This design was run with modified .lib files in place of the original ASAP7 PDK's. Gate delays, capacitances and power were changed (see the excerpt below), so these are not the results of the original ASAP7. The PDK's .lef, .gds and wire RC files are unchanged.

**src/rtl/frame_capture_write_ctrl.sv**
```systemverilog
// Raster capture: packs 4 pixels per word and writes one frame into FRAMEMEM.
// Optional FRAME_CAP_CHECKSUM_EN adds a per-frame pixel checksum and an hsync-inside-de check.
module frame_capture_write_ctrl #(
    parameter int unsigned HRES       = 320,
    parameter int unsigned VRES       = 240,
    parameter int unsigned DATA_WIDTH = 24,
    parameter int unsigned MEM_WIDTH  = DATA_WIDTH * 4,
    parameter int unsigned ADDR_DEPTH = HRES * VRES / 4,
    parameter int unsigned ADDR_WIDTH = $clog2(ADDR_DEPTH)
) (
    input  logic                  i_clk,
    input  logic                  rst_n,
    input  logic                  i_capture_en,
    input  logic                  i_vsync,
    input  logic                  i_hsync,
    input  logic                  i_de,
    input  logic [DATA_WIDTH-1:0] i_data,
    output logic                  o_fmem_csn,
    output logic                  o_fmem_wen,
    output logic [ADDR_WIDTH-1:0] o_fmem_addr,
    output logic [MEM_WIDTH-1:0]  o_fmem_din,
    output logic                  o_busy,
    output logic                  o_frame_done,
    output logic                  o_err,
    output logic [31:0]           o_frame_sum
);

    localparam int unsigned PIX_W  = $clog2(HRES + 2);
    localparam int unsigned LINE_W = $clog2(VRES + 1);
    localparam int unsigned WC_W   = ADDR_WIDTH + 1;

    typedef enum logic [1:0] {IDLE, WAIT_VS, CAPTURE} state_t;

    state_t                state;
    logic                  vsync_d;
    logic                  de_d;
    logic [MEM_WIDTH-1:0]  pack;
    logic [1:0]            pack_idx;
    logic [PIX_W-1:0]      pix_cnt;
    logic [LINE_W-1:0]     line_cnt;
    logic [WC_W-1:0]       word_cnt;

    logic                  vs_rise;
    logic                  de_fall;
    logic                  line_last;
    logic                  frame_end;
    logic                  restart_err;
    logic                  frame_start;
    logic                  wr_req;
    logic [MEM_WIDTH-1:0]  wr_word;

`ifdef FRAME_CAP_CHECKSUM_EN
    logic                  hsync_d;
    logic [31:0]           sum_acc;
`else
    logic                  unused_hsync;
    assign unused_hsync = i_hsync;
    assign o_frame_sum  = 32'd0;
`endif

    // Event decode; a vsync coinciding with the last line's de_fall completes the frame instead of aborting it
    always_comb begin
        vs_rise     = i_vsync & ~vsync_d;
        de_fall     = ~i_de & de_d;
        line_last   = (line_cnt == LINE_W'(VRES - 1));
        frame_end   = (state == CAPTURE) && de_fall && line_last;
        restart_err = (state == CAPTURE) && vs_rise && !(de_fall && line_last);
        frame_start = ((state == WAIT_VS) && i_capture_en && vs_rise) || restart_err ||
                      (frame_end && vs_rise && i_capture_en);
        wr_req      = 1'b0;
        wr_word     = pack;
        if ((state == CAPTURE) && !restart_err) begin
            if (i_de && (pack_idx == 2'd3)) begin
                wr_req  = 1'b1;
                wr_word = {i_data, pack[3*DATA_WIDTH-1:0]};
            end else if (de_fall && (pack_idx != 2'd0)) begin
                wr_req  = 1'b1;
            end
        end
    end

    always_ff @(posedge i_clk or negedge rst_n) begin
        if (!rst_n) begin
            state        <= IDLE;
            vsync_d      <= 1'b0;
            de_d         <= 1'b0;
            pack         <= '0;
            pack_idx     <= 2'd0;
            pix_cnt      <= '0;
            line_cnt     <= '0;
            word_cnt     <= '0;
            o_fmem_csn   <= 1'b1;
            o_fmem_wen   <= 1'b1;
            o_fmem_addr  <= '0;
            o_fmem_din   <= '0;
            o_busy       <= 1'b0;
            o_frame_done <= 1'b0;
            o_err        <= 1'b0;
`ifdef FRAME_CAP_CHECKSUM_EN
            hsync_d      <= 1'b0;
            sum_acc      <= 32'd0;
            o_frame_sum  <= 32'd0;
`endif
        end else begin
            vsync_d      <= i_vsync;
            de_d         <= i_de;
            o_fmem_csn   <= 1'b1;
            o_fmem_wen   <= 1'b1;
            o_frame_done <= 1'b0;
`ifdef FRAME_CAP_CHECKSUM_EN
            hsync_d      <= i_hsync;
`endif
            // Memory write; the word counter saturates at depth and further writes are dropped
            if (wr_req) begin
                if (word_cnt == WC_W'(ADDR_DEPTH)) begin
                    o_err <= 1'b1;
                end else begin
                    o_fmem_csn  <= 1'b0;
                    o_fmem_wen  <= 1'b0;
                    o_fmem_addr <= word_cnt[ADDR_WIDTH-1:0];
                    o_fmem_din  <= wr_word;
                    word_cnt    <= word_cnt + WC_W'(1);
                end
            end

            case (state)
                IDLE: begin
                    if (i_capture_en) state <= WAIT_VS;
                end
                WAIT_VS: begin
                    if (!i_capture_en) state <= IDLE;
                end
                CAPTURE: begin
                    if (!restart_err) begin
                        if (i_de) begin
                            if (pack_idx == 2'd3) pack <= '0;
                            else pack[pack_idx*DATA_WIDTH +: DATA_WIDTH] <= i_data;
                            pack_idx <= pack_idx + 2'd1;
                            if (pix_cnt != PIX_W'(HRES + 1)) pix_cnt <= pix_cnt + PIX_W'(1);
`ifdef FRAME_CAP_CHECKSUM_EN
                            sum_acc <= sum_acc + 32'(i_data);
                            if (i_hsync && !hsync_d) o_err <= 1'b1;
`endif
                        end
                        if (de_fall) begin
                            line_cnt <= line_cnt + LINE_W'(1);
                            if ((pix_cnt != PIX_W'(HRES)) || (pack_idx != 2'd0)) o_err <= 1'b1;
                            pix_cnt  <= '0;
                            pack_idx <= 2'd0;
                            pack     <= '0;
                        end
                        if (frame_end) begin
                            o_frame_done <= 1'b1;
`ifdef FRAME_CAP_CHECKSUM_EN
                            o_frame_sum  <= sum_acc;
`endif
                            state  <= i_capture_en ? WAIT_VS : IDLE;
                            o_busy <= 1'b0;
                        end
                    end
                end
                default: state <= IDLE;
            endcase

            // Frame (re)start overrides the per-cycle updates above
            if (frame_start) begin
                state    <= CAPTURE;
                o_busy   <= 1'b1;
                o_err    <= restart_err;
                word_cnt <= '0;
                pix_cnt  <= '0;
                line_cnt <= '0;
                pack_idx <= 2'd0;
                pack     <= '0;
`ifdef FRAME_CAP_CHECKSUM_EN
                sum_acc  <= 32'd0;
`endif
            end
        end
    end

endmodule

```
**config.mk**
```make
export PLATFORM = asap7
export DESIGN_NAME = frame_capture_write_ctrl
export DESIGN_NICKNAME = d
export VERILOG_FILES = /design/src/rtl/frame_capture_write_ctrl.sv
export SDC_FILE = /design/constraint.sdc
export NUM_CORES = 1
export LEC_CHECK = 0
export BUFFER_PORTS_ARGS = -buffer_cell BUFx2_ASAP7_75t_R
export CORE_ASPECT_RATIO = 0.6
export CORE_MARGIN = 0.5
export CORE_UTILIZATION = 52
export CORNER = TC
export DETAILED_ROUTE_END_ITERATION = 8
export HOLD_SLACK_MARGIN = 2.0
export PLACE_DENSITY_LB_ADDON = 0.25
export SLEW_MARGIN = 20
export SYNTH_ARGS = -nofsm -noshare
export SYNTH_HDL_FRONTEND = slang
export SYNTH_SLANG_ARGS = --single-unit
export TC_NLDM_LIB_FILES = /design/modified/asap7sc7p5t_AO_RVT_TT_nldm_211120.lib /design/modified/asap7sc7p5t_INVBUF_RVT_TT_nldm_220122.lib /design/modified/asap7sc7p5t_OA_RVT_TT_nldm_211120.lib /design/modified/asap7sc7p5t_SIMPLE_RVT_TT_nldm_211120.lib /design/modified/asap7sc7p5t_SEQ_RVT_TT_nldm_220123.lib
```
**constraint.sdc**
```tcl
# times in ps, capacitances in fF
create_clock -name i_clk -period 210 [get_ports i_clk]
set_input_delay 42 -clock i_clk [delete_from_list [all_inputs] [get_ports i_clk]]
set_output_delay 42 -clock i_clk [all_outputs]
set_load 10 [all_outputs]
```
**asap7_excerpts/config.mk**
```make
# Excerpt of asap7/config.mk
# The design's config.mk overrides what is set with ?=.
export DONT_USE_CELLS          = *x1p*_ASAP7* *xp*_ASAP7*
export DONT_USE_CELLS          += SDF* ICG*
export IO_PLACER_H             ?= M4
export IO_PLACER_V             ?= M5
export PLACE_DENSITY ?= 0.60
export MIN_ROUTING_LAYER       ?= M2
export MIN_CLK_ROUTING_LAYER   ?= M4
export MAX_ROUTING_LAYER       ?= M7
```
**asap7_excerpts/tech.lef**
```lef
# Excerpt of asap7/lef/asap7_tech_1x_201209.lef
LAYER M1
  TYPE ROUTING ;
  DIRECTION VERTICAL ;
  PITCH 0.036 ;
  WIDTH 0.018 ;
END M1
LAYER M2
  TYPE ROUTING ;
  DIRECTION HORIZONTAL ;
  WIDTH 0.018 ;
  PITCH 0.045 0.036 ;
END M2
LAYER M3
  TYPE ROUTING ;
  DIRECTION VERTICAL ;
  PITCH 0.036 ;
  WIDTH 0.018 ;
END M3
LAYER M4
  TYPE ROUTING ;
  DIRECTION HORIZONTAL ;
  PITCH 0.048 ;
  WIDTH 0.024 ;
END M4
LAYER M5
  TYPE ROUTING ;
  DIRECTION VERTICAL ;
  PITCH 0.048 ;
  WIDTH 0.024 ;
END M5
LAYER M6
  TYPE ROUTING ;
  DIRECTION HORIZONTAL ;
  PITCH 0.064 ;
  WIDTH 0.032 ;
END M6
LAYER M7
  TYPE ROUTING ;
  DIRECTION VERTICAL ;
  PITCH 0.064 ;
  WIDTH 0.032 ;
  TYPE ROUTING ;
  DIRECTION VERTICAL ;
END M7
# Excerpt of asap7/lef/asap7sc7p5t_28_R_1x_220121a.lef
SITE asap7sc7p5t
  CLASS CORE ;
  SIZE 0.054 BY 0.270 ;
END asap7sc7p5t
```
**asap7_excerpts/setRC.tcl**
```tcl
# Excerpt of asap7/setRC.tcl
# Resistance in kohm and capacitance in fF, per um of wire. Final timing uses extracted values instead.
set_layer_rc -layer M2 -resistance 4.62311E-02 -capacitance 1.84542E-01
set_layer_rc -layer M3 -resistance 3.63251E-02 -capacitance 1.53955E-01
set_layer_rc -layer M4 -resistance 2.03083E-02 -capacitance 1.89434E-01
set_layer_rc -layer M5 -resistance 1.93005E-02 -capacitance 1.71593E-01
set_layer_rc -layer M6 -resistance 1.18619E-02 -capacitance 1.76146E-01
set_layer_rc -layer M7 -resistance 1.25311E-02 -capacitance 1.47030E-01
set_wire_rc -signal -resistance 3.23151E-02 -capacitance 1.73323E-01
set_wire_rc -clock -resistance 5.13971E-02 -capacitance 1.44549E-01
```
**asap7_excerpts/modified/cells.lib**
```liberty
/* Modified .lib (not the original ASAP7 values) */
/* An excerpt, not the whole library; the values are the modified ones that the flow read. It holds,
   for a selection of cell families, the type with the most instances after synthesis (run 1). It
   also covers part of the worst setup path after layout (run 1). Delay tables are given for some
   arcs of that path, cut to the rows and columns near its slews and loads. Of an arc's conditions,
   only those that set its delay on the path are kept. The other tables are samples, cut to their
   first index points. All files have the units and conditions of the first. Other cells, attributes
   and tables are omitted. */
/* /design/modified/asap7sc7p5t_AO_RVT_TT_nldm_211120.lib (modified) */
library (asap7sc7p5t_AO_RVT_TT_nldm_211120) {
  delay_model : table_lookup;
  capacitive_load_unit (1,ff);
  leakage_power_unit : "1pW";
  time_unit : "1ps";
  voltage_unit : "1V";
  nom_voltage : 0.7;
  lu_table_template (delay_template_7x7_x1) {
    variable_1 : input_net_transition;
    variable_2 : total_output_net_capacitance;
  }
  power_lut_template (power_template_7x7_x1) {
    variable_1 : input_transition_time;
    variable_2 : total_output_net_capacitance;
  }
  cell (AO21x1_ASAP7_75t_R) {
    area : 0.08748;
    leakage_power () {
      value : 120.12;
    }
    pin (Y) {
      direction : output;
      function : "(A1 * A2) + (B)";
      internal_power () {
        related_pin : "B";
        when : "(!A1 * !A2)";
        rise_power (power_template_7x7_x1) {
          index_1 ("5, 10, 20");
          index_2 ("0.72, 1.44, 2.88");
          values ( \
            "0.075804, 0.0788445, 0.0813337", \
            "0.072684, 0.0755528, 0.0781335", \
            "0.069627, 0.0720448, 0.0753015" \
          );
        }
      }
    }
    pin (A1) {
      direction : input;
      capacitance : 0.544905;
    }
    pin (A2) {
      direction : input;
      capacitance : 0.55862;
    }
    pin (B) {
      direction : input;
      capacitance : 0.559322;
    }
  }
  cell (AOI221x1_ASAP7_75t_R) {
    area : 0.20412;
    pin (Y) {
      direction : output;
      function : "(!A1 * !B1 * !C) + (!A1 * !B2 * !C) + (!A2 * !B1 * !C) + (!A2 * !B2 * !C)";
      timing () {
        related_pin : "A2";
        timing_sense : negative_unate;
        timing_type : combinational;
        when : "(A1 * B1 * !B2 * !C)";
        cell_rise (delay_template_7x7_x1) {
          index_1 ("20, 40, 80");
          index_2 ("0.72, 1.44");
          values ( \
            "11.8078, 14.5552", \
            "13.995, 17.05", \
            "16.8993, 20.4108" \
          );
        }
      }
    }
    pin (A1) {
      direction : input;
      capacitance : 0.864631;
    }
    pin (A2) {
      direction : input;
      capacitance : 0.818753;
    }
    pin (B1) {
      direction : input;
      capacitance : 0.864321;
    }
    pin (B2) {
      direction : input;
      capacitance : 0.824283;
    }
    pin (C) {
      direction : input;
      capacitance : 0.851869;
    }
  }
}
/* /design/modified/asap7sc7p5t_INVBUF_RVT_TT_nldm_220122.lib (modified) */
library (asap7sc7p5t_INVBUF_RVT_TT_nldm_211120) {
  lu_table_template (delay_template_7x7_x1) {
    variable_1 : input_net_transition;
    variable_2 : total_output_net_capacitance;
  }
  power_lut_template (power_template_7x7_x1) {
    variable_1 : input_transition_time;
    variable_2 : total_output_net_capacitance;
  }
  cell (BUFx2_ASAP7_75t_R) {
    area : 0.0729;
    leakage_power () {
      value : 141.883;
    }
    pin (Y) {
      direction : output;
      function : "A";
    }
    pin (A) {
      direction : input;
      capacitance : 0.454137;
    }
  }
  cell (BUFx6f_ASAP7_75t_R) {
    area : 0.1458;
    pin (Y) {
      direction : output;
      function : "A";
      timing () {
        related_pin : "A";
        timing_sense : positive_unate;
        timing_type : combinational;
        cell_rise (delay_template_7x7_x1) {
          index_1 ("10, 20");
          index_2 ("2.88, 5.76, 11.52");
          values ( \
            "11.4939, 13.1855, 16.1665", \
            "13.8079, 15.4925, 18.4612" \
          );
        }
      }
    }
    pin (A) {
      direction : input;
      capacitance : 1.02244;
    }
  }
  cell (INVx1_ASAP7_75t_R) {
    area : 0.04374;
    leakage_power () {
      value : 42.9734;
    }
    pin (Y) {
      direction : output;
      function : "!A";
      timing () {
        related_pin : "A";
        timing_sense : negative_unate;
        timing_type : combinational;
        cell_rise (delay_template_7x7_x1) {
          index_1 ("5, 10");
          index_2 ("0.72, 1.44, 2.88");
          values ( \
            "6.90715, 9.84125, 15.5755", \
            "8.69936, 11.6159, 17.3129" \
          );
        }
      }
      internal_power () {
        related_pin : "A";
        rise_power (power_template_7x7_x1) {
          index_1 ("5, 10");
          index_2 ("0.72, 1.44, 2.88");
          values ( \
            "0.0984766, 0.101053, 0.102794", \
            "0.094152, 0.0965828, 0.0973272" \
          );
        }
      }
    }
    pin (A) {
      direction : input;
      capacitance : 0.557935;
    }
  }
}
/* /design/modified/asap7sc7p5t_OA_RVT_TT_nldm_211120.lib (modified) */
library (asap7sc7p5t_OA_RVT_TT_nldm_211120) {
  lu_table_template (delay_template_7x7_x1) {
    variable_1 : input_net_transition;
    variable_2 : total_output_net_capacitance;
  }
  cell (OA21x2_ASAP7_75t_R) {
    area : 0.10206;
    leakage_power () {
      value : 99.5803;
    }
    pin (Y) {
      direction : output;
      function : "(A1 * B) + (A2 * B)";
      timing () {
        related_pin : "A1";
        timing_sense : positive_unate;
        timing_type : combinational;
        cell_rise (delay_template_7x7_x1) {
          index_1 ("5, 10, 20");
          index_2 ("1.44, 2.88");
          values ( \
            "20.6142, 24.2184", \
            "22.1006, 25.7024", \
            "25.3357, 28.8829" \
          );
        }
      }
    }
    pin (A1) {
      direction : input;
      capacitance : 0.515856;
    }
    pin (A2) {
      direction : input;
      capacitance : 0.543949;
    }
    pin (B) {
      direction : input;
      capacitance : 0.532568;
    }
  }
}
/* /design/modified/asap7sc7p5t_SIMPLE_RVT_TT_nldm_211120.lib (modified) */
library (asap7sc7p5t_SIMPLE_RVT_TT_nldm_211120) {
  lu_table_template (delay_template_7x7_x1) {
    variable_1 : input_net_transition;
    variable_2 : total_output_net_capacitance;
  }
  cell (AND3x4_ASAP7_75t_R) {
    area : 0.20412;
    pin (Y) {
      direction : output;
      function : "(A * B * C)";
      timing () {
        related_pin : "C";
        timing_sense : positive_unate;
        timing_type : combinational;
        cell_rise (delay_template_7x7_x1) {
          index_1 ("5, 10");
          index_2 ("5.76, 11.52, 23.04");
          values ( \
            "26.4084, 32.1697, 42.3077", \
            "27.4135, 33.17, 43.3094" \
          );
        }
      }
    }
    pin (A) {
      direction : input;
      capacitance : 0.736234;
    }
    pin (B) {
      direction : input;
      capacitance : 0.705104;
    }
    pin (C) {
      direction : input;
      capacitance : 0.728745;
    }
  }
  cell (AND4x1_ASAP7_75t_R) {
    area : 0.10206;
    leakage_power () {
      value : 53.4341;
    }
    pin (Y) {
      direction : output;
      function : "(A * B * C * D)";
    }
    pin (A) {
      direction : input;
      capacitance : 0.440019;
    }
    pin (B) {
      direction : input;
      capacitance : 0.408866;
    }
    pin (C) {
      direction : input;
      capacitance : 0.406485;
    }
    pin (D) {
      direction : input;
      capacitance : 0.420156;
    }
  }
  cell (NAND2x1_ASAP7_75t_R) {
    area : 0.08748;
    leakage_power () {
      value : 109.483;
    }
    pin (Y) {
      direction : output;
      function : "(!A) + (!B)";
      timing () {
        related_pin : "A";
        timing_sense : negative_unate;
        timing_type : combinational;
        cell_rise (delay_template_7x7_x1) {
          index_1 ("5, 10");
          index_2 ("0.72, 1.44");
          values ( \
            "9.75447, 12.5408", \
            "11.3669, 14.2448" \
          );
        }
      }
    }
    pin (A) {
      direction : input;
      capacitance : 0.861459;
    }
    pin (B) {
      direction : input;
      capacitance : 0.861588;
    }
  }
  cell (NOR2x1_ASAP7_75t_R) {
    area : 0.08748;
    leakage_power () {
      value : 68.1121;
    }
    pin (Y) {
      direction : output;
      function : "(!A * !B)";
      timing () {
        related_pin : "A";
        timing_sense : negative_unate;
        timing_type : combinational;
        cell_rise (delay_template_7x7_x1) {
          index_1 ("5, 10");
          index_2 ("0.72, 1.44");
          values ( \
            "8.45149, 11.0064", \
            "9.82071, 12.3957" \
          );
        }
      }
    }
    pin (A) {
      direction : input;
      capacitance : 0.690938;
    }
    pin (B) {
      direction : input;
      capacitance : 0.701854;
    }
  }
  cell (OR3x1_ASAP7_75t_R) {
    area : 0.08748;
    leakage_power () {
      value : 89.8957;
    }
    pin (Y) {
      direction : output;
      function : "(A) + (B) + (C)";
    }
    pin (A) {
      direction : input;
      capacitance : 0.443632;
    }
    pin (B) {
      direction : input;
      capacitance : 0.414797;
    }
    pin (C) {
      direction : input;
      capacitance : 0.415011;
    }
  }
  cell (OR4x1_ASAP7_75t_R) {
    area : 0.10206;
    pin (Y) {
      direction : output;
      function : "(A) + (B) + (C) + (D)";
      timing () {
        related_pin : "D";
        timing_sense : positive_unate;
        timing_type : combinational;
        cell_fall (delay_template_7x7_x1) {
          index_1 ("10, 20");
          index_2 ("0.72, 1.44");
          values ( \
            "27.8866, 30.8897", \
            "29.2663, 32.2848" \
          );
        }
      }
    }
    pin (A) {
      direction : input;
      capacitance : 0.447131;
    }
    pin (B) {
      direction : input;
      capacitance : 0.413891;
    }
    pin (C) {
      direction : input;
      capacitance : 0.410833;
    }
    pin (D) {
      direction : input;
      capacitance : 0.425424;
    }
  }
  cell (OR5x1_ASAP7_75t_R) {
    area : 0.11664;
    pin (Y) {
      direction : output;
      function : "(A) + (B) + (C) + (D) + (E)";
      timing () {
        related_pin : "D";
        timing_sense : positive_unate;
        timing_type : combinational;
        cell_fall (delay_template_7x7_x1) {
          index_1 ("5, 10, 20");
          index_2 ("0.72, 1.44, 2.88, 5.76");
          values ( \
            "33.0712, 36.4165, 41.8066, 50.5826", \
            "33.9112, 37.2735, 42.6414, 51.4296", \
            "35.4066, 38.7557, 44.1421, 52.917" \
          );
        }
      }
    }
    pin (A) {
      direction : input;
      capacitance : 0.387496;
    }
    pin (B) {
      direction : input;
      capacitance : 0.35225;
    }
    pin (C) {
      direction : input;
      capacitance : 0.351004;
    }
    pin (D) {
      direction : input;
      capacitance : 0.351477;
    }
    pin (E) {
      direction : input;
      capacitance : 0.379458;
    }
  }
  cell (TIEHIx1_ASAP7_75t_R) {
    area : 0.04374;
    leakage_power () {
      value : 0.885601;
    }
    pin (H) {
      direction : output;
      function : "1";
    }
  }
  cell (XNOR2x2_ASAP7_75t_R) {
    area : 0.16038;
    leakage_power () {
      value : 250.729;
    }
    pin (Y) {
      direction : output;
      function : "(A * B) + (!A * !B)";
      timing () {
        related_pin : "A";
        timing_sense : positive_unate;
        timing_type : combinational;
        when : "B";
        cell_rise (delay_template_7x7_x1) {
          index_1 ("5, 10, 20");
          index_2 ("1.44, 2.88, 5.76");
          values ( \
            "21.0035, 24.5481, 30.6354", \
            "22.1109, 25.655, 31.7435", \
            "24.2671, 27.7996, 33.8654" \
          );
        }
      }
    }
    pin (A) {
      direction : input;
      capacitance : 0.719765;
    }
    pin (B) {
      direction : input;
      capacitance : 0.695858;
    }
  }
}
/* /design/modified/asap7sc7p5t_SEQ_RVT_TT_nldm_220123.lib (modified) */
library (asap7sc7p5t_SEQ_RVT_TT_nldm_220123) {
  lu_table_template (delay_template_7x7) {
    variable_1 : input_net_transition;
    variable_2 : total_output_net_capacitance;
  }
  power_lut_template (passive_power_template_7x1) {
    variable_1 : input_transition_time;
  }
  cell (DFFASRHQNx1_ASAP7_75t_R) {
    area : 0.37908;
    leakage_power () {
      value : 178.904;
    }
    pin (QN) {
      direction : output;
      function : "IQN";
      timing () {
        related_pin : "CLK";
        timing_sense : non_unate;
        timing_type : rising_edge;
        cell_fall (delay_template_7x7) {
          index_1 ("5, 10, 20, 40");
          index_2 ("0.72, 1.44");
          values ( \
            "29.2971, 32.5545", \
            "30.2556, 33.5204", \
            "32.1357, 35.4015", \
            "35.3042, 38.5739" \
          );
        }
      }
    }
    pin (CLK) {
      direction : input;
      capacitance : 0.435125;
      internal_power () {
        when : "(!D * !RESETN * !SETN * !QN)";
        rise_power (passive_power_template_7x1) {
          index_1 ("5, 10");
          values ( \
            "0.234972, 0.232415" \
          );
        }
      }
    }
    pin (D) {
      direction : input;
      capacitance : 0.527978;
    }
    pin (RESETN) {
      direction : input;
      capacitance : 0.695403;
    }
    pin (SETN) {
      direction : input;
      capacitance : 1.01468;
    }
    ff (IQN,IQNN) {
      clear : "!SETN";
      clocked_on : "CLK";
      next_state : "!D";
      preset : "!RESETN";
    }
  }
}
```
The following results are with the modified .lib, not the original.
# [The excerpt's cells in the synthesized netlist (run 1)]
[synth_cells_by_type] cell_type="DFFASRHQNx1" n=226 total_area_um2=85.672
[synth_cells_by_type] cell_type="INVx1" n=226 total_area_um2=9.885
[synth_cells_by_type] cell_type="AO21x1" n=177 total_area_um2=15.484
[synth_cells_by_type] cell_type="BUFx2" n=116 total_area_um2=8.456
[synth_cells_by_type] cell_type="OA21x2" n=96 total_area_um2=9.798
[synth_cells_by_type] cell_type="AND4x1" n=56 total_area_um2=5.715
[synth_cells_by_type] cell_type="OR3x1" n=16 total_area_um2=1.400
[synth_cells_by_type] cell_type="NOR2x1" n=12 total_area_um2=1.050
[synth_cells_by_type] cell_type="NAND2x1" n=10 total_area_um2=0.875
[synth_cells_by_type] cell_type="OR5x1" n=8 total_area_um2=0.933
[synth_cells_by_type] cell_type="OR4x1" n=5 total_area_um2=0.510
[synth_cells_by_type] cell_type="AOI221x1" n=1 total_area_um2=0.204
[synth_cells_by_type] cell_type="XNOR2x2" n=1 total_area_um2=0.160
[synth_cells_by_type] cell_type="TIEHIx1" n=1 total_area_um2=0.044
[synth_cells_by_type] cell_type="types not in the excerpt (20)" n=149 total_area_um2=18.327
[synth_cells_by_type] cell_type="all cells" n=1100 total_area_um2=158.514

# [Worst setup path after layout (run 1), arc by arc]
# Extracted parasitics: loads include the wires, and delays are computed at the effective capacitance, not at the whole load.
[layout_launch] path_kind="reg-to-reg" launch_clk_at_ps=54.7
[layout_arcs] cell_type="DFFASRHQNx1" pins="CLK -> QN" edge_in_out="rise -> fall" input_wire_delay_ps=0.0 input_slew_ps=10.7 load_fF=1.35 cell_delay_ps=33.2
[layout_arcs] cell_type="OR4x1" pins="D -> Y" edge_in_out="fall -> fall" input_wire_delay_ps=0.2 input_slew_ps=15.1 load_fF=1.34 cell_delay_ps=31.1
[layout_arcs] cell_type="OR5x1" pins="D -> Y" edge_in_out="fall -> fall" input_wire_delay_ps=0.2 input_slew_ps=13.8 load_fF=2.33 cell_delay_ps=40.9
[layout_arcs] cell_type="AOI221x1" pins="A2 -> Y" edge_in_out="fall -> rise" input_wire_delay_ps=0.4 input_slew_ps=21.3 load_fF=1.03 cell_delay_ps=13.1
[layout_arcs] cell_type="BUFx6f" pins="A -> Y" edge_in_out="rise -> rise" input_wire_delay_ps=0.0 input_slew_ps=16.4 load_fF=7.22 cell_delay_ps=15.0
[layout_arcs] cell_type="BUFx6f" pins="A -> Y" edge_in_out="rise -> rise" input_wire_delay_ps=1.1 input_slew_ps=11.6 load_fF=1.69 cell_delay_ps=11.1
[layout_arcs] cell_type="AND3x4" pins="C -> Y" edge_in_out="rise -> rise" input_wire_delay_ps=0.2 input_slew_ps=4.8 load_fF=7.09 cell_delay_ps=27.1
[layout_arcs] cell_type="BUFx3" pins="A -> Y" edge_in_out="rise -> rise" input_wire_delay_ps=2.1 input_slew_ps=21.7 load_fF=4.11 cell_delay_ps=17.3
[layout_arcs] cell_type="AO22x1" pins="B1 -> Y" edge_in_out="rise -> rise" input_wire_delay_ps=0.4 input_slew_ps=12.0 load_fF=0.57 cell_delay_ps=13.8
[layout_path_end] t_arrival_ps=262.1 t_required_ps=252.8 setup_slack_ps=-9.3

The following results are with the modified .lib, not the original.
==> metrics.md, run 1 <==
| Metric | Value |
|---|---|
| Kind of end point of the critical path | `register` |
| Crit-path slowest cell | `OR5x1` |
| Clock buffer count from CTS | `14` |
| Syn avg cell area | `0.144 um2` |
| Most frequent cells in the layout | `226 x INVx1, 226 x DFFASRHQNx1, 226 x TIEHIx1, 177 x AO21x1, 146 x BUFx2` |
| Clock latency on the worst-skew pair | `around 56 ps` |
| Least-Margin Pin Slew | `118 ps` |
| Port bufs | `144` |
| Worst-case setup slack after placement | `-12.5 ps` |
| Slew headroom | `63.2%` |
| Hpwl dp | `2.63 mm` |
| DR pass1 iterations | `4` |
| Post-Layout Cell Count | `1615` |
| M2 WL | `roughly 1.4 mm` |
| Clk sinks | `226` |
| Root buffer cell | `BUFx8` |
| Crit Path Category | `reg -> reg` |
| #FFs+latches synth | `226` |
| Via count | `12000` |
| Wire length on M3 | `around 1.6 mm` |
| Ant diodes | `0` |
| CP arrival | `262 ps` |
| VDD IR-drop max | `roughly 8.0 mV` |
| Layout area overhead | `22.1%` |
| Die span in y | `14.5 um` |
| Final Cycle Share | `104%` |
| Ports | `178` |
| Die area | `342 um2` |
| YS warnings | `1` |
| Failing checks | `negative setup slack` |
| Critical Path Source Type | `register` |
| Critical path cell sequence | `OR4x1 > OR5x1 > AOI221x1 > BUFx6f > BUFx6f > AND3x4 > BUFx3 > AO22x1` |
| Setup violations, final | `112` |
| Vias in the first global route | `10200` |
| Top Layer Used | `M5` |
| Min Tclk post-route | `219 ps` |
| Routed WL per cell | `2.30 um` |
| Layout Nets | `1540` |
| Buffers and inverters on the worst path | `3` |
| Worst path max stage delay | `41 ps` |
| Placed Cells | `around 1600` |
| Max-Cap Viols | `0` |
| Share of cells above drive strength 1 | `just under 30%` |
| Pwr dens | `27600 mW/mm2` |
| Worst Hold Class | `in -> reg` |
| Htree depth | `1` |
| Fillers | `1524` |
| Hold Vio Cnt, Final | `0` |
| Delay-heaviest family, CP | `simple AND/OR/NAND/NOR gates` |
| Synth top area cells | `DFFASRHQNx1 54%, AO21x1 9.8%, INVx1 6.2%` |
| Placed cell area | `roughly 180 um2` |
| Post-synthesis sequential area ratio | `54.0%` |
| Final Skew | `6.53 ps` |
| CTS max path bufs | `3` |
| Pin count of the biggest net entering global routing | `between 40 and 50` |
| Synthesized instance count | `1100` |
| First-pass GRT wire length | `5.51 mm` |
| Global-route usage over all layers | `between 10% and 20%` |
| Slew Limit Fails | `0` |
| Status | `finished with violations` |
| Yosys cell types | `34` |
| RePlAce Congestion | `0.572` |
| Initial Util | `53.3%` |
| Final WS setup | `-9.25 ps` |
| Final Cell Area | `194 um2` |
| Site Rows | `49` |
| DRC viols | `0` |
| Die X | `23.5 um` |
| DRT iter0 DRCs | `527` |
| CP most frequent cell | `BUFx6f` |
| Grt ovf | `0` |
| Worst-path clk slew | `17 ps` |
| WHS | `3.29 ps` |
| RSZ-0062 raised after global routing | `true` |
| M4 wire len | `585 um` |
| Total core area | `297 um2` |
| Antenna Nets Post-Route | `0` |
| Synth top area share | `54.0%` |
| Leakage | `~120 nW` |
| Worst EP required | `253 ps` |
| Area leader, netlist | `DFFASRHQNx1` |
| Routed vias/inst | `7.43` |
| Max frequency | `4560 MHz` |
| Post-Syn Area | `roughly 160 um2` |
| CTS tree | `done` |
| Crit-path max FO | `7` |
| WL final | `3.71 mm` |
-- area by class of cell --
cell class                 instances  area [um2]  share of cell area (%)
sequential                       226        85.7                    44.3
multi-input combinational        524        54.5                    28.2
timing repair buffer             260        24.2                    12.5
tie                              258        11.3                    5.83
inverter                         226        9.89                    5.11
clock buffer                      20        4.87                    2.52
tap                               98        2.86                    1.48
clock inverter                     3       0.233                   0.121
-- Yosys cell counts (all sizes together) --
| cell | n |
|---|---|
| DFFASRHQN | 226 |
| INV | 226 |
| AO21 | 177 |
| BUF | 122 |
| OA21 | 96 |
| AND4 | 56 |
| AND5 | 33 |
| AO22 | 25 |
| OR3 | 16 |
| OA211 | 14 |
| AND2 | 13 |
| NOR2 | 12 |
| NAND2 | 11 |
| OR2 | 11 |
| AO31 | 8 |
| OR5 | 8 |
| AND3 | 7 |
| OAI21 | 7 |
| AOI211 | 6 |
| AOI21 | 5 |
| OR4 | 5 |
| AO32 | 4 |
| NOR3 | 2 |
| OAI22 | 2 |
| AO211 | 1 |
| AO221 | 1 |
| AOI221 | 1 |
| OA22 | 1 |
| OA31 | 1 |
| TIEHI | 1 |
| TIELO | 1 |
| XNOR2 | 1 |
-- worst reg2reg max path, delay by kind of cell (launching register included) --
family                 cells  stage delay [ps]
and+or+nand+nor            3              100
buffers and inverters      3               47
DFF                        1               33
AOI/OAI and AO/OA          2               28
-- state kept, by name (all words and copies together) (netlist names) --
name	cells
line_cnt	8
o_busy	1
state	2
o_fmem_din	96
o_frame_done	1
o_err	1
word_cnt	16
vsync_d	1
pack_idx	2
de_d	1
pack	72
pix_cnt	9
o_fmem_wen	1
o_fmem_addr	15
-- what timing repair did --
item / in CTS / in global routing
gates resized for setup: 5 / 46
hold endpoints to repair: 1 / 0
setup buffers: 1 / 10
endpoints found under the setup margin: 116 / 118
hold buffers: 1 / 0
cloned: 0 / 7
pin swaps: 15 / 30
-- path summary, 6_finish.rpt --
check / from / endpoint / slack (ps) / depth (start not counted)
min in group asynchronous: rst_n / o_fmem_din[49] / 5 / 1
worst max register to register: line_cnt[3] / o_fmem_din[89] / -9 / 8
worst min-delay path: i_data[15] / o_fmem_din[87] / 3 / 2
max in group asynchronous: rst_n / o_fmem_din[33] / 131 / 2
worst max-delay path: line_cnt[3] / o_fmem_din[89] / -9 / 8
worst min register to register: o_busy / o_busy / 34 / 1
-- where the power goes --
group          total, mW  internal (mW)  switching [mW]
logic               2.95          0.927            2.02
registers           1.58           1.44           0.134
clock network      0.810          0.397           0.413
total               5.34           2.77            2.57
-- stage by stage --
step / power [mW] / TNS [ps] / utilization [%]
final: 5.34 / -532 / 65.1
after global routing: 5.48 / -1149 / 65.1
after CTS: 5.30 / -137 / 63.9
after detailed placement: 4.49 / -910 / 62.0
after global placement: 4.47 / -541 / 62.0
after floorplan: 3.93 / -2079 / -
-- cells by family after synthesis --
group / synth area share [%]
AOI/OAI and AO/OA: 22.8
buffers and inverters: 11.9
DFF: 54.0
and+or+nand+nor: 11.0
other: 0.0552
xor gates and xnor gates: 0.101
-- metal layers --
| metal | track usage, % | up-vias |
|---|---|---|
| M1 | - | 4206 |
| M2 | 35.1 | 6472 |
| M3 | 21.8 | 1133 |
| M4 | 3.03 | 188 |
| M5 | 2.72 | 0 |
| M6 | 0 | 0 |
| M7 | 0 | - |
Note: power is estimated with default switching activity, not from simulation.
==> inputs of run 2 (changes only) <==
PLACE_DENSITY = 0.78   (was unset)
PLACE_DENSITY_LB_ADDON = unset   (was 0.25)
RECOVER_POWER = 50   (was unset)
The following results are with the modified .lib, not the original.
==> run 2 against run 1 <==
The run still ends with negative setup slack unresolved. Largest cell class unchanged. Largest power group unchanged. Die area unchanged. Core utilization up 1.1 points. Sequential power about the same. Count of clock-buffer cells in the layout up 2. Combinational power about the same. Power up 0.46%.
==> metrics.md, run 2 (same netlist as run 1, synthesis figures left out) <==
| Metric | Value |
|---|---|
| Status | `finished with violations` |
| Failing checks | `negative setup slack` |
| CP arrival | `259 ps` |
| RePlAce Congestion | `0.573` |
| Grt ovf | `0` |
| Initial Util | `53.3%` |
| Biggest register | `o_fmem_din` |
| Setup violations, final | `114` |
| DR pass1 iterations | `4` |
| Clock buffer count from CTS | `14` |
| Hpwl dp | `2.62 mm` |
| Min Tclk post-route | `~220 ps` |
| Crit Path Category | `reg -> reg` |
| Worst EP required | `252 ps` |
| Vias in the first global route | `10700` |
| Leakage | `130 nW` |
| DRT iter0 DRCs | `437` |
| Critical Path Source Type | `register` |
| Clock latency on the worst-skew pair | `around 55 ps` |
| Hold Vio Cnt, Final | `0` |
| Worst-path clk slew | `~12 ps` |
| WHS | `around 5.6 ps` |
| Slew headroom | `between 40% and 50%` |
| Crit-path max FO | `6` |
| Total core area | `between 200 and 300 um2` |
| Global-route usage over all layers | `13.0%` |
| Routed WL per cell | `2.33 um` |
| Final Util | `66.2%` |
| Kind of end point of the critical path | `register` |
| WL final | `3.79 mm` |
| CTS tree | `done` |
| First-pass GRT wire length | `5.70 mm` |
| DRC viols | `0` |
| CTS max path bufs | `3` |
| Post-Layout Cell Count | `1626` |
| Final Skew | `6.36 ps` |
| Final Cycle Share | `103%` |
| Max-Cap Viols | `0` |
| Most frequent cells in the layout | `226 x DFFASRHQNx1, 226 x TIEHIx1, 225 x INVx1, 177 x AO21x1, 158 x BUFx2` |
| Die area | `342 um2` |
| Share of cells above drive strength 1 | `30.2%` |
| Clk sinks | `226` |
| RSZ-0062 raised after global routing | `true` |
| Max reg flops | `96` |
| Htree depth | `1` |
| Largest regs | `o_fmem_din x96, pack x72, word_cnt x16` |
| Max frequency | `4600 MHz` |
| Setup TNS | `-368 ps` |
| Final Cell Area | `197 um2` |
| Total design power | `5.36 mW` |
| Slew Limit Fails | `0` |
| Antenna Nets Post-Route | `0` |
| Port bufs | `144` |
| Worst-case setup slack after placement | `-12.0 ps` |
| Placed Cells | `1572` |
| Worst Hold Class | `in -> reg` |
| Die X | `23.5 um` |
| Ant diodes | `0` |
| Die span in y | `14.5 um` |
| Least-Margin Pin Slew | `between 150 and 200 ps` |
| VDD IR-drop max | `9.56 mV` |
| Layout Nets | `roughly 1600` |
| Pin count of the biggest net entering global routing | `49` |
| Routed vias/inst | `7.54` |
| Site Rows | `49` |
| Layout area overhead | `24.1%` |
| Ports | `178` |
| Final WS setup | `-7.28 ps` |
| Via count | `12300` |
| Pwr dens | `27300 mW/mm2` |
| Placed cell area | `approximately 180 um2` |
| Root buffer cell | `BUFx8` |
-- run 2: cell types whose count changed in the layout (fill, tap and decap cells not counted), moves of 4 or more --
| cell | delta |
|---|---|
| BUFx3 | -14 |
| BUFx2 | +12 |
| BUFx12f | +6 |
| BUFx4f | +5 |
| BUFx6f | +5 |
| AND5x1 | -4 |
| AND5x2 | +4 |
-- run 2: metal layers --
metal,GRT usage (%),routed length [um],vias up
M1,-,-,4229
M2,33.5,1280,6588
M3,24.0,1730,1255
M4,4.18,646,185
M5,2.65,134,2
M6,0,0,0
M7,0,0,-
-- run 2: worst paths after layout --
kind	start	end	slack [ps]	cells after the start
max	line_cnt[3]	o_fmem_din[78]	-7	8
min	i_data[9]	o_fmem_din[81]	6	2
max reg2reg	line_cnt[3]	o_fmem_din[78]	-7	8
min reg2reg	o_busy	o_busy	34	1
max in group asynchronous	rst_n	pack[65]	84	2
min in group asynchronous	rst_n	o_fmem_addr[3]	16	1
-- run 2: report_power, final --
part	total (mW)	internal (mW)	switching, mW	leakage (nW)
registers	1.58	1.44	0.137	21.9
clock network	0.810	0.404	0.406	7.91
logic	2.97	0.937	2.03	100
total	5.36	2.79	2.58	130
-- run 2: layout make-up --
type,count,area (um2)
fill,1471,100
sequential,226,85.7
multi-input combinational,524,55.3
timing repair buffer,272,26.7
tie,258,11.3
inverter,226,9.90
clock buffer,22,5.06
tap,98,2.86
-- run 2: timing repair --
action / CTS / global route
hold buffers: 1 / 0
setup endpoints to repair: 119 / 150
hold endpoints to repair: 1 / 0
setup buffers: 12 / 9
pin swaps: 11 / 48
cloned: 10 / 8
resized for setup: 57 / 34
-- run 2: worst max-delay path, cell delays in order (launching register included) --
cell	delay (ps)
DFFASRHQNx1	32
OR4x1	31
OR5x1	40
AOI221x1	16
BUFx6f	16
BUFx6f	11
AND3x4	26
BUFx6f	14
AO22x2	14
==> inputs of run 3 (changes only) <==
CORE_MARGIN = 1   (was 0.5)
HOLD_SLACK_MARGIN = 12.0   (was 2.0)
The following results are with the modified .lib, not the original.
==> run 3 against run 2 <==
The run still ends with negative setup slack unresolved. Sequential share of layout area is 0.11 points higher. Final cell count grew 1.5%. Power decreased by 0.24%. Worst setup slack better by 0.41 ps. Core utilization is 0.17 points lower. Via count rose by 0.57%. Largest power group unchanged. Critical path depth did not move. Clock power increased by 0.5%. Non-clock buffer count increased by 22. Largest cell class unchanged.
==> metrics.md, run 3 (same netlist as run 1, synthesis figures left out) <==
| Metric | Value |
|---|---|
| Clock latency on the worst-skew pair | `55 ps` |
| Pin count of the biggest net entering global routing | `just under 60` |
| Delay-heaviest family, CP | `buffers and inverters` |
| Final Skew | `just over 6 ps` |
| Max reg flops | `96` |
| Routed vias/inst | `7.47` |
| M4 wire len | `560 um` |
| Final Cycle Share | `103%` |
| DRT iter0 DRCs | `approximately 490` |
| Status | `finished with violations` |
| Grt ovf | `0` |
| Crit Path Category | `reg -> reg` |
| Final Cell Area | `196 um2` |
| Final Util | `~66%` |
| Worst-path clk slew | `12 ps` |
| Final WS setup | `-6.87 ps` |
| Most frequent cells in the layout | `226 x INVx1, 226 x DFFASRHQNx1, 226 x TIEHIx1, 184 x BUFx2, 177 x AO21x1` |
| Leakage | `124 nW` |
| Site Rows | `49` |
| M3 Use GR | `21.6%` |
| CP most frequent cell | `BUFx6f` |
| Antenna Nets Post-Route | `0` |
| Layout area overhead | `23.8%` |
| Levels on crit path | `8` |
| Crit-path max FO | `20` |
| Least-Margin Pin Slew | `206 ps` |
| Total core area | `slightly below 300 um2` |
| Hpwl dp | `2.72 mm` |
| Share of cells above drive strength 1 | `just over 30%` |
| Kind of end point of the critical path | `register` |
| Largest regs | `o_fmem_din x96, pack x72, word_cnt x16` |
| Port bufs | `144` |
| RSZ-0062 raised after global routing | `true` |
| First-pass GRT wire length | `5.78 mm` |
| Failing checks | `negative setup slack` |
| Worst EP required | `251 ps` |
| Hold Vio Cnt, Final | `0` |
| DRC viols | `0` |
| M4 global-route usage | `2.91%` |
| Routed WL per cell | `approximately 2.3 um` |
| Vias in the first global route | `~11000` |
| Slew Limit Fails | `0` |
| Worst Hold Class | `in -> reg` |
| Initial Util | `between 50% and 60%` |
| Biggest register | `o_fmem_din` |
| Pwr dens | `27300 mW/mm2` |
| Buffers and inverters on the worst path | `4` |
| Wire length on M3 | `1.74 mm` |
| Layout Nets | `1574` |
| Clock buffer count from CTS | `14` |
| Ant diodes | `0` |
| Placed Cells | `1578` |
| Setup TNS | `-283 ps` |
| Die span in y | `15.5 um` |
| Root buffer cell | `BUFx8` |
| GR Layer Usage M2 | `between 30 and 40%` |
| Ports | `178` |
| GRT Max-Usage Layer | `M2` |
| M2 WL | `1.39 mm` |
| Hold Path Depth | `3` |
| Slew headroom | `35.6%` |
| Worst-case setup slack after placement | `-10.9 ps` |
| Worst path max stage delay | `39 ps` |
| CP arrival | `258 ps` |
| Setup violations, final | `107` |
| Worst-case reg-to-reg path depth | `8` |
| WL final | `~3.8 mm` |
| Placed cell area | `185 um2` |
| DR pass1 iterations | `5` |
| Die area | `381 um2` |
| Global-route usage over all layers | `11.7%` |
| Crit-path slowest cell | `DFFASRHQNx1` |
| Max frequency | `4610 MHz` |
| Critical Path Source Type | `register` |
| VDD IR-drop max | `8.35 mV` |
| Min Tclk post-route | `217 ps` |
| CTS max path bufs | `3` |
| Max-Cap Viols | `0` |
| Htree depth | `1` |
| Die X | `24.5 um` |
| RePlAce Congestion | `0.575` |
| Via count | `12300` |
| Critical path cell sequence | `INVx1 > AND4x1 > AOI221x1 > BUFx6f > NAND2x2 > BUFx6f > BUFx12f > OA21x2` |
| Post-Layout Cell Count | `1650` |
| Clk sinks | `226` |
| CTS tree | `done` |
-- run 3: cell types whose count changed in the layout (fill, tap and decap cells not counted), moves of 5 or more --
cell and delta:
AO22x1 +5, AO22x2 -5, BUFx12f -7, BUFx2 +26
BUFx3 +14, BUFx4f -6, BUFx6f -8
-- run 3: layer usage --
metal | vias up | part of all wire, %
M6 | 0 | 0.052
M2 | 6756 | 36
M7 | - | 0
M4 | 161 | 15
M1 | 4275 | -
M5 | 2 | 3.6
M3 | 1135 | 45
-- run 3: timing repair --
action	in CTS	in global routing
endpoints found under the setup margin	118	157
setup buffers	4	10
gates resized for setup	14	25
pin swaps	11	34
hold endpoints to repair	41	0
hold buffers	29	0
gates cloned	1	4
-- run 3: area by class of cell --
class | count | area [um2]
Clock buffer | 19 | 4.75
Tap cell | 98 | 2.86
Multi-Input combinational cell | 524 | 55.1
Fill cell | 1509 | 101
Inverter | 226 | 9.89
Clock inverter | 5 | 0.379
Timing Repair Buffer | 294 | 26.3
Sequential cell | 226 | 85.7
Tie cell | 258 | 11.3
-- run 3: stage by stage --
stage	hold WS [ps]	total power [mW]
final	17.6	5.35
after global routing	15.8	5.50
after CTS	15.6	5.33
after detailed placement	34.0	4.50
after global placement	34.0	4.47
after floorplan	27.1	3.93
-- run 3: worst reg2reg max path: cells and delay by family, from the launching register on --
family                 cells  stage delay (ps)
buffers and inverters      4               72
and+or+nand+nor            2               47
AOI/OAI and AO/OA          2               47
DFF                        1               39
-- run 3: final timing paths --
| kind | from | endpoint | slack [ps] |
|---|---|---|---|
| worst max-delay path | state[1] | o_fmem_din[70] | -7 |
| worst min-delay path | i_data[15] | o_fmem_din[87] | 18 |
| worst max register to register | state[1] | o_fmem_din[70] | -7 |
| worst min register to register | o_busy | o_busy | 34 |
| max in group asynchronous | rst_n | o_fmem_din[44] | 99 |
| min in group asynchronous | rst_n | o_fmem_addr[1] | 29 |
-- run 3: power breakdown --
group / leakage [nW] / switching (mW) / internal [mW]
Sequential: 21.9 / 0.139 / 1.44
Combinational: 93.9 / 2.03 / 0.921
Clock: 7.90 / 0.421 / 0.393
